<file path="src/rtl/hazard_controller.sv">
// Pipeline hazard controller: load-use stall, multi-cycle mul/div hold and taken-branch flush.
// Optional stall_cnt output and its counter are built when HAZARD_STALL_COUNT_EN is defined.
module hazard_controller #(
   parameter int REG_BITS   = 5,
   parameter int MULDIV_LAT = 4
) (
   input  logic                clk,
   input  logic                rst_n,
   input  logic [REG_BITS-1:0] IF_ID_RS,
   input  logic [REG_BITS-1:0] IF_ID_RT,
   input  logic                IF_ID_USE_RT,
   input  logic                ID_EX_MEMREAD,
   input  logic [REG_BITS-1:0] ID_EX_RT,
   input  logic                ID_EX_MULDIV,
   input  logic                EX_BRANCH_TAKEN,
   output logic                PC_write,
   output logic                IF_ID_write,
   output logic                ID_EX_bubble,
   output logic                IF_ID_flush,
   output logic                EX_hold,
   output logic                busy,
   output logic [1:0]          state
`ifdef HAZARD_STALL_COUNT_EN
   ,
   output logic [15:0]         stall_cnt
`endif
);

   typedef enum logic [1:0] {
      RUN    = 2'b00,
      LOAD   = 2'b01,
      MULDIV = 2'b10,
      FLUSH  = 2'b11
   } state_e;

   localparam logic [3:0] CNT_INIT = 4'(MULDIV_LAT - 2);

   if (MULDIV_LAT < 2 || MULDIV_LAT > 15) begin : gLatCheck
      $error("hazard_controller: MULDIV_LAT must be within 2..15");
   end

   state_e     state_q, state_d;
   logic [3:0] cnt_q, cnt_d;
   logic       loadUseHit;

   assign loadUseHit = ID_EX_MEMREAD && (ID_EX_RT != '0) &&
                       ((ID_EX_RT == IF_ID_RS) || (IF_ID_USE_RT && (ID_EX_RT == IF_ID_RT)));

   // Next-state and control outputs; reset masks everything back to the idle defaults.
   always_comb begin
      state_d      = state_q;
      cnt_d        = cnt_q;
      PC_write     = 1'b1;
      IF_ID_write  = 1'b1;
      ID_EX_bubble = 1'b0;
      IF_ID_flush  = 1'b0;
      EX_hold      = 1'b0;
      busy         = 1'b0;
      state        = state_q;

      case (state_q)
         RUN: begin
            if (EX_BRANCH_TAKEN) begin
               IF_ID_flush  = 1'b1;
               ID_EX_bubble = 1'b1;
               state_d      = FLUSH;
            end else if (ID_EX_MULDIV) begin
               EX_hold     = 1'b1;
               PC_write    = 1'b0;
               IF_ID_write = 1'b0;
               busy        = 1'b1;
               cnt_d       = CNT_INIT;
               state_d     = MULDIV;
            end else if (loadUseHit) begin
               PC_write     = 1'b0;
               IF_ID_write  = 1'b0;
               ID_EX_bubble = 1'b1;
               state_d      = LOAD;
            end
         end
         LOAD, FLUSH: begin
            if (EX_BRANCH_TAKEN) begin
               IF_ID_flush  = 1'b1;
               ID_EX_bubble = 1'b1;
               state_d      = FLUSH;
            end else begin
               state_d = RUN;
            end
         end
         MULDIV: begin
            // busy covers only the hold cycles; the counter==0 cycle is the release.
            if (cnt_q != 4'd0) begin
               EX_hold     = 1'b1;
               PC_write    = 1'b0;
               IF_ID_write = 1'b0;
               busy        = 1'b1;
               cnt_d       = cnt_q - 4'd1;
            end else begin
               state_d = RUN;
            end
         end
         default: begin
            state_d = RUN;
         end
      endcase

      if (!rst_n) begin
         state_d      = RUN;
         cnt_d        = 4'd0;
         PC_write     = 1'b1;
         IF_ID_write  = 1'b1;
         ID_EX_bubble = 1'b0;
         IF_ID_flush  = 1'b0;
         EX_hold      = 1'b0;
         busy         = 1'b0;
         state        = RUN;
      end
   end

   // State and hold counter registers.
   always_ff @(posedge clk) begin
      if (!rst_n) begin
         state_q <= RUN;
         cnt_q   <= 4'd0;
      end else begin
         state_q <= state_d;
         cnt_q   <= cnt_d;
      end
   end

`ifdef HAZARD_STALL_COUNT_EN
   logic [15:0] stallCnt_q, stallCnt_d;

   // Counts front-end stall cycles, sticking at all-ones instead of wrapping.
   always_comb begin
      stallCnt_d = stallCnt_q;
      if (!PC_write && (stallCnt_q != 16'hFFFF)) begin
         stallCnt_d = stallCnt_q + 16'd1;
      end
   end

   always_ff @(posedge clk) begin
      if (!rst_n) begin
         stallCnt_q <= 16'd0;
      end else begin
         stallCnt_q <= stallCnt_d;
      end
   end

   assign stall_cnt = stallCnt_q;
`endif

   // Sanity properties on control combinations that must never occur together.
   aBusyStalls : assert property (@(posedge clk) disable iff (!rst_n) busy |-> (!PC_write && !IF_ID_write));
   aHoldNoFlush : assert property (@(posedge clk) disable iff (!rst_n) EX_hold |-> !IF_ID_flush);
   aFlushNoMul : assert property (@(posedge clk) disable iff (!rst_n)
                                  (state_q == FLUSH) |=> (state_q != MULDIV));

endmodule
</file>
<file path="config.mk">
export PLATFORM = asap7
export DESIGN_NAME = hazard_controller
export DESIGN_NICKNAME = d
export VERILOG_FILES = /design/src/rtl/hazard_controller.sv
export SDC_FILE = /design/constraint.sdc
export NUM_CORES = 1
export LEC_CHECK = 0
export BUFFER_PORTS_ARGS = -buffer_cell BUFx2_ASAP7_75t_R
export CAP_MARGIN = 10
export CORE_AREA = 1 1 5.1 5.3
export CORNER = TC
export CTS_CLUSTER_SIZE = 24
export DETAILED_ROUTE_END_ITERATION = 7
export DIE_AREA = 0 0 6.1 6.3
export PLACE_DENSITY = 0.79
export SYNTH_ARGS = -nofsm -noshare
export SYNTH_HDL_FRONTEND = slang
export SYNTH_SLANG_ARGS = --single-unit
</file>
<file path="constraint.sdc">
# times in ps, capacitances in fF
create_clock -name clk -period 390 [get_ports clk]
set_input_delay 19.5 -clock clk [delete_from_list [all_inputs] [get_ports clk]]
set_output_delay 19.5 -clock clk [all_outputs]
set_load 0.5 [all_outputs]
</file>
==> flow_metrics.tcl, run 1 <==
set metrics [dict create \
    grt_pass1_vias 677 \
    outcome "completed" \
    finalNetCount 112 \
    finClkSkew_ps 1.58 \
    finalWeightedCongestion 0.514 \
    cts_sinks 6 \
    core_sq_um 16.4 \
    crit_family "simple AND/OR/NAND/NOR gates" \
    vias 630 \
    hold_viol_final 0 \
    wire_per_inst_um 1.33 \
    setup_viol 0 \
    arrival_ps 257 \
    antenna-diode-count 0 \
    crit_required_ps 371 \
    max_stage_delay_ps 70 \
    drt_pass1_iterations 2 \
    synthDistinctLibCells 22 \
    dpl_cell_area_sq_um 10.2 \
    critPathBufInv 2 \
    crit_path_end_kind "output pin" \
    die_y_um 6.30 \
    syn-num-nets 82 \
    wirelength_um 158 \
    syn_area_sq_um 7.48 \
    ioPinCount 29 \
    min_path_type "in2reg" \
    period_minus_slack_ps 276 \
    slew_headroom 0.827 \
    first_iter_violations 1 \
    antenna_left 0 \
    grt_first_pass_wirelength_um 273 \
    stdcell_area_sq_um 10.4 \
    final_max_slew_viol_count 0 \
    tns_ps 0 \
    synth_seq_cells 6 \
    post-route-period-util 0.709 \
    syn_avg_cell_area_sq_um 0.123 \
    final_critical_path_setup_slack_ps 114 \
    clockBufferDepth 2 \
    ys_warn_count 1 \
    syn_to_final_growth_pct 39.0 \
    p_per_area_nw_per_um2 5530 \
    grt_max_degree 13 \
    io_buffers 28 \
    critPathKind "reg2out" \
    root_buffer "BUFx2" \
    clk_pin_slew_ps 12 \
    rows 15 \
    viasPerCell 5.29 \
    cp-start-kind "flip-flop" \
    finalNonFillerCells 119 \
    cp_max_fo 6 \
    synth_top_area_cell "DFFHQNx1" \
    dieArea_sq_um 38.4 \
    die_w_um 6.10 \
    yosysTopAreaCellShare 0.234 \
    postCtsSetupBuffers 0 \
    clkLatencyLatePin_ps 36 \
    seq_area_frac_synth 0.234 \
    tightest_slew_ps 55.3 \
    cts_buffers 3 \
    critPathSlowestCell "DFFHQNx1" \
    cts_tree "done" \
    placed_cells 116 \
    postCtsResizedCells 0 \
    synthCells 61 \
    grt_use_total 0.0583 \
    hpwl_um 139 \
    drive_above_1_share 0.652 \
    dp_slack_ps 155 \
    grt_overflow 0 \
    whs_ps 16.3 \
    path_cells "AND4x1, OR3x2, NAND2x2, AO32x1, INVx1, BUFx2" \
    start_util 0.456 \
    maxCapViolCount 0 \
    yosys-top-cells-area "DFFHQNx1, XNOR2x2, AND2x2, AO21x1, AND4x1" \
    p_leak_nw 8.78 \
    htree_levels 1 \
    fmax_ghz 3.62 \
    ir_drop_uv 1690 \
    drc 0 \
    rsz0062_at_grt "false" \
    hold_buffers 0 \
]
-- synthesized netlist by cell type --
| cell type | n |
|---|---|
| AO21x1 | 6 |
| OR3x2 | 1 |
| NOR2x1 | 1 |
| NAND2x1 | 1 |
| DFFHQNx1 | 6 |
| XNOR2x2 | 10 |
| OR4x1 | 1 |
| NAND2x2 | 1 |
| AOI21x1 | 2 |
| AND2x2 | 7 |
| BUFx2 | 3 |
| XOR2x2 | 1 |
| OR4x2 | 1 |
| AND4x1 | 3 |
| AO32x1 | 1 |
| AND5x1 | 2 |
| AND4x2 | 1 |
| AND3x1 | 3 |
| OA211x2 | 1 |
| INVx1 | 5 |
| INVx2 | 1 |
| OA21x2 | 3 |
-- metal layers --
metal | routed length, um | GRT usage
M2 | 51 | 0.0981
M3 | 68 | 0.100
M4 | 25 | 0.0493
M5 | 13 | 0.0446
M6 | 0 | 0
M7 | 0 | 0
-- worst reg2reg max path, stage by stage, from the launching register on --
cell	delay, ps
DFFHQNx1	70
AND4x1	29
OR3x2	42
NAND2x2	21
OA211x2	29
OA21x2	21
-- worst paths after layout --
| path | endpoint | start | cells past startpoint | slack [ps] |
|---|---|---|---|---|
| worst max-delay path | IF_ID_write | cnt_q[0] | 6 | 114 |
| worst min-delay path | cnt_q[3] | rst_n | 2 | 16 |
| worst max register to register | cnt_q[1] | cnt_q[0] | 5 | 167 |
| worst min register to register | cnt_q[3] | cnt_q[3] | 2 | 71 |
-- cell type report --
class                           instances  area [sq um]
Sequential cell                         6          1.75
Timing Repair Buffer                   28          2.04
Fill cell                              93          6.01
Inverter                                6         0.277
Clock buffer                            3         0.219
Tap cell                               30         0.875
Multi-Input combinational cell         46          5.23
-- logic make-up (layout without fill, tap and decap cells) --
kind of cell	count (synthesis)	count (layout)	synth area share
and+or+nand+nor	22	22	0.290
AOI/OAI and AO/OA	13	13	0.173
xor gates and xnor gates	11	11	0.236
buffers and inverters	9	37	0.0663
DFF	6	6	0.234
-- per-stage QoR --
| step | utilization | total power, mW |
|---|---|---|
| 3_5_place_dp | 0.620 | 0.0438 |
| 4_1_cts | 0.634 | 0.0578 |
| 5_1_grt | 0.634 | 0.0600 |
| 2_1_floorplan | - | 0.0370 |
| 6_report | 0.634 | 0.0575 |
| 3_3_place_gp | 0.620 | 0.0436 |
-- where the power goes --
part / switching, mW / internal (mW)
registers: 0.00162 / 0.0200
clock network: 0.00644 / 0.00779
logic: 0.00802 / 0.0136
total: 0.0161 / 0.0414
-- placed cells by master (no fill, tap or decap) --
| cell type | n |
|---|---|
| AND2x2 | 7 |
| AND3x1 | 3 |
| AND4x1 | 3 |
| AND4x2 | 1 |
| AND5x1 | 2 |
| AO21x1 | 6 |
| AO32x1 | 1 |
| AOI21x1 | 2 |
| BUFx2 | 31 |
| DFFHQNx1 | 6 |
| INVx1 | 5 |
| INVx2 | 1 |
| NAND2x1 | 1 |
| NAND2x2 | 1 |
| NOR2x1 | 1 |
| OA211x2 | 1 |
| OA21x2 | 3 |
| OR3x2 | 1 |
| OR4x1 | 1 |
| OR4x2 | 1 |
| XNOR2x2 | 10 |
| XOR2x2 | 1 |
-- registers in the layout (all words and copies together), names as in the netlist --
register,count
cnt_q,4
state_q,2
(Power assumes the default switching activity.)
==> inputs of run 2 (changes only) <==
Settings changed: ABC_AREA from default to 1, CORE_AREA 1 1 5.1 5.3 to default, CORE_MARGIN from default to 1, CORE_UTILIZATION from default to 43, DIE_AREA 0 0 6.1 6.3 to default, PLACE_DENSITY 0.79 to 0.76.
Clock period 390 ps to 250 ps, I/O delays scaled along.
==> run 2 against run 1 <==
Net effect: global-route usage shrank 0.67 points; design area grew 16%; combinational power grew 140%; sequential share of layout area shrank 2.3 points; synthesized area grew 17%; utilization shrank 1.3 points; critical path depth is the same; non-clock buffer count grew 3; highest routed layer unchanged; worst setup slack lost 110 ps; register-to-register slack lost 150 ps; sequential power grew 68%.
==> flow_metrics.tcl, run 2 <==
set metrics [dict create \
    outcome "completed" \
    rrSetupSlack_ps 19 \
    rows 16 \
    seq_area_frac_synth 0.200 \
    syn_area_sq_um 8.76 \
    maxCapViolCount 0 \
    grt_overflow 0 \
    worstHoldStart "rst_n" \
    critPathKind "reg2out" \
    io_buffers 28 \
    drc 0 \
    drt_pass1_iterations 2 \
    ys_warn_count 1 \
    p_int_mw 0.0733 \
    cp-start-kind "flip-flop" \
    comb_power_share 0.466 \
    cts_tree "done" \
    synthCells 72 \
    swShare 0.328 \
    tns_ps 0 \
    period_minus_slack_ps 247 \
    crit_required_ps 238 \
    start_util 0.453 \
    synth_top_area_cell "DFFHQNx1" \
    post-route-period-util 0.989 \
    wirelength_um 162 \
    layout_commonest_cell "BUFx2" \
    tightest_slew_ps 48.7 \
    cts_buffers 3 \
    dieArea_sq_um 42.4 \
    syn_to_final_growth_pct 37.3 \
    hpwl_um 142 \
    ys.flop_type "DFFHQNx1" \
    fin_util 0.621 \
    slew_headroom 0.848 \
    largest_reg_flops 4 \
    setup_viol 0 \
    grt_pass1_vias 707 \
    fmax_ghz 4.05 \
    drive_above_1_share 0.631 \
    p_clk_frac 0.201 \
    cp_max_fo 4 \
    final_critical_path_setup_slack_ps 2.81 \
    reg2reg_to "cnt_q[0]" \
    finalNonFillerCells 135 \
    finalNetCount 126 \
    reg_top3 "cnt_q x4, state_q x2" \
    hold_viol_final 0 \
    crit_path_end_kind "output pin" \
    busiest_layer "M3" \
    clk_pin_slew_ps 13 \
    finalWeightedCongestion 0.513 \
    critPathLaunch "state_q[1]" \
    m3_usage 0.0935 \
    antenna-diode-count 0 \
    final_max_slew_viol_count 0 \
    finClkSkew_ps 2.05 \
    wire_per_inst_um 1.20 \
    syn_avg_cell_area_sq_um 0.122 \
    vias 672 \
    min_path_type "in2reg" \
    m2_usage 0.0878 \
    synthDistinctLibCells 25 \
    p_per_area_nw_per_um2 9070 \
    placed_cells 129 \
    dpl_cell_area_sq_um 11.5 \
    clockBufferDepth 2 \
    viasPerCell 4.98 \
    netSwitchingPower_mw 0.0358 \
    dp_slack_ps 35.8 \
    antenna_left 0 \
    grt_max_degree 8 \
    whs_ps 8.10 \
    rsz0062_at_grt "true" \
    reg2reg_from "state_q[1]" \
    stdcell_area_sq_um 12.0 \
    yosysTopAreaCellShare 0.200 \
    clkLatencyLatePin_ps 36 \
    core_sq_um 19.4 \
    first_iter_violations 11 \
    ir_drop_uv 3480 \
    grt_first_pass_wirelength_um 268 \
    largest-register "cnt_q" \
    layout_common_cells "BUFx2, XNOR2x2, NAND2x1, INVx1, DFFHQNx1" \
    root_buffer "BUFx2" \
    grt_use_m4 0.0320 \
    hold_buffers 0 \
    p_leak_nw 10.0 \
    critical_path.endpoint "busy" \
    totalPowerFinal_mw 0.109 \
    p_seq_frac 0.333 \
    yosys-top-cells-count "XNOR2x2, DFFHQNx1, INVx1, NAND2x1, AND2x2" \
    synth_seq_cells 6 \
    reg2reg_depth 7 \
    die_y_um 6.51 \
    async_reset_ff_frac 0 \
    cts_sinks 6 \
    yosys-top-cells-area "DFFHQNx1, XNOR2x2, NAND2x1, AND2x2, NAND2x2" \
    ioPinCount 29 \
    syn-num-nets 93 \
    post-synth-top-count-cell "XNOR2x2" \
    arrival_ps 235 \
    htree_levels 1 \
    grt_use_total 0.0516 \
    die_w_um 6.51 \
]
==> run 2: cell count changes after synthesis, moves of 3 or more <==
cell,previous run,this run
AO21x1,6,3
NOR2x1,1,4
OAI22x1,0,3
AND4x1,3,0
NAND2x1,1,6
==> run 2: cell families after synthesis <==
| logic type | share of synthesized area |
|---|---|
| flip-flops | 0.200 |
| XOR/XNOR | 0.183 |
| buffers and inverters | 0.0782 |
| AND/OR/NAND/NOR | 0.334 |
| AO/OA/AOI/OAI | 0.205 |
==> run 2: layout make-up <==
type	instances	area, sq um
Tap cell	32	0.933
Clock buffer	3	0.219
Sequential cell	6	1.75
Timing Repair Buffer	31	2.33
Fill cell	112	7.33
Multi-Input combinational cell	54	6.33
Inverter	9	0.467
==> run 2: metal layers <==
| layer | share of wire | wire length (um) | vias up |
|---|---|---|---|
| M1 | - | - | 293 |
| M2 | 0.33 | 53 | 328 |
| M3 | 0.46 | 75 | 34 |
| M4 | 0.093 | 15 | 17 |
| M5 | 0.099 | 16 | 0 |
| M6 | 0 | 0 | 0 |
| M7 | 0 | 0 | - |
==> run 2: how the worst min path moves through the flow <==
stage,depth (start not counted),slack (ps),to
final,2,8,cnt_q[1]
after global routing,2,9,cnt_q[1]
after CTS,2,8,cnt_q[1]
after detailed placement,2,48,cnt_q[1]
after global placement,2,47,cnt_q[1]
after floorplan,2,28,state_q[0]
==> run 2: what timing repair did <==
action | 4_1_cts | 5_1_grt
endpoints found under the hold margin | 0 | 0
gates resized for setup | 0 | 2
endpoints found under the setup margin | 2 | 2
setup buffers | 1 | 2
pin swaps | 1 | 4
==> run 2: critical path, stage by stage, from the launching register on <==
cell and delay, ps:
DFFHQNx1 67, NAND2x1 36, NOR2x2 23, NAND2x2 20
NAND2x2 14, AND2x4 21, BUFx3 17
==> run 2: power by group through the flow <==
| stage | registers (mW) | logic (mW) | clock network (mW) |
|---|---|---|---|
| floorplan | 0.0369 | 0.0369 | 0 |
| detailed placement | 0.0371 | 0.0483 | 0 |
| global placement | 0.0370 | 0.0481 | 0 |
| finish | 0.0364 | 0.0508 | 0.0219 |
| CTS | 0.0363 | 0.0490 | 0.0223 |
| global route | 0.0365 | 0.0531 | 0.0231 |
==> inputs of run 3 (changes only) <==
Settings changed: MAX_ROUTING_LAYER from default to M5.
==> run 3 against run 2 <==
Net effect: design area increased by 1.2%; global-route usage increased by 1.7 points; sequential share of layout area fell by 0.17 points; die area did not move; utilization is 0.75 points higher; sequential power is 1% lower; highest routed layer unchanged.
==> flow_metrics.tcl, run 3 (synthesis gave the netlist of run 2 again) <==
set metrics [dict create \
    p_leak_nw 10.1 \
    antenna-diode-count 0 \
    finalNetCount 128 \
    drive_above_1_share 0.638 \
    rows 16 \
    whs_ps 7.91 \
    syn_to_final_growth_pct 38.9 \
    min_path_type "in2reg" \
    fin_util 0.629 \
    crit_required_ps 238 \
    ioPinCount 29 \
    period_minus_slack_ps 240 \
    tns_ps 0 \
    cts_sinks 6 \
    finalNonFillerCells 137 \
    swShare 0.331 \
    grt_pass1_vias 714 \
    antenna_left 0 \
    final_max_slew_viol_count 0 \
    layout_commonest_cell "BUFx2" \
    hold_viol_final 0 \
    wire_per_inst_um 1.18 \
    cts_buffers 3 \
    hold-path-cell-count 2 \
    p_seq_frac 0.325 \
    largest_reg_flops 4 \
    reg2reg_depth 7 \
    rrSetupSlack_ps 27 \
    grt_max_degree 8 \
    first_iter_violations 9 \
    viasPerCell 4.94 \
    p_per_area_nw_per_um2 9110 \
    setup_viol 0 \
    stdcell_area_sq_um 12.2 \
    die_y_um 6.51 \
    io_buffers 28 \
    root_buffer "BUFx2" \
    tightest_slew_ps 48.0 \
    postCtsResizedCells 0 \
    critPathKind "reg2out" \
    die_w_um 6.51 \
    dpl_cell_area_sq_um 11.5 \
    clk_pin_slew_ps 14 \
    fill_cells 126 \
    maxCapViolCount 0 \
    comb_power_share 0.470 \
    reg_top3 "cnt_q x4, state_q x2" \
    p_clk_frac 0.205 \
    hpwl_um 142 \
    start_util 0.453 \
    placed_cells 129 \
    drc 0 \
    clockBufferDepth 2 \
    hold_buffers 0 \
    grt_first_pass_wirelength_um 283 \
    ir_drop_uv 2670 \
    vias 677 \
    post-route-period-util 0.959 \
    cp-start-kind "flip-flop" \
    cp_max_fo 3 \
    grt_overflow 0 \
    core_sq_um 19.4 \
    clkLatencyLatePin_ps 36 \
    cts_tree "done" \
    htree_levels 1 \
    finClkSkew_ps 1.76 \
    netSwitchingPower_mw 0.0367 \
    arrival_ps 227 \
    largest-register "cnt_q" \
    wirelength_um 162 \
    outcome "completed" \
    fmax_ghz 4.17 \
    crit_path_end_kind "output pin" \
    grt_use_total 0.0685 \
    p_int_mw 0.0742 \
    dieArea_sq_um 42.4 \
    slew_headroom 0.850 \
    drt_pass1_iterations 2 \
    rsz0062_at_grt "false" \
    finalWeightedCongestion 0.541 \
    layout_common_cells "BUFx2, XNOR2x2, NAND2x1, INVx1, DFFHQNx1" \
]
## run 3: changes by cell type in the layout (fill, tap and decap cells not counted)
| cell | previous run | this run |
|---|---|---|
| BUFx2 | 29 | 31 |
## run 3: through the flow
| step | power (mW) | worst slack [ps] |
|---|---|---|
| global placement | 0.0851 | 38.6 |
| finish | 0.111 | 10.3 |
| detailed placement | 0.0853 | 35.2 |
| floorplan | 0.0737 | 43.1 |
| CTS | 0.109 | 1.66 |
| global route | 0.115 | 0.509 |
## run 3: final timing paths
kind / from / to
max: state_q[1] / busy
min reg2reg: cnt_q[2] / cnt_q[2]
min: rst_n / cnt_q[1]
max reg2reg: state_q[1] / cnt_q[0]
## run 3: cell type report
class                           instances  area [sq um]  area share
Multi-Input combinational cell         54          6.33       0.520
Timing Repair Buffer                   33          2.48       0.204
Sequential cell                         6          1.75       0.144
Tap cell                               32         0.933      0.0766
Inverter                                9         0.467      0.0383
Clock buffer                            3         0.219      0.0180
## run 3: routing by layer
metal,wire length [um],track usage,up-vias,part of all wire
M4,8,0.0180,14,0.049
M5,14,0.0328,0,0.086
M7,0,-,-,0
M6,0,-,0,0
M3,73,0.0942,31,0.45
M2,65,0.115,335,0.40
M1,-,-,297,-
## run 3: repair_timing
action / in CTS / in global routing
pin swaps: 1 / 4
setup endpoints to repair: 2 / 2
setup buffers: 2 / 3
gates cloned: 0 / 0
## run 3: critical path: stages (launching register included)
cell	delay, ps
DFFHQNx1	67
NAND2x1	33
NOR2x2	22
NAND2x2	19
NAND2x2	12
AND2x4	20
BUFx2	18
## run 3: power by group through the flow
stage,logic (mW),clock network (mW),registers [mW]
CTS,0.0496,0.0231,0.0360
finish,0.0521,0.0228,0.0360
global placement,0.0481,0,0.0370
detailed placement,0.0482,0,0.0372
global route,0.0547,0.0245,0.0361
floorplan,0.0369,0,0.0369
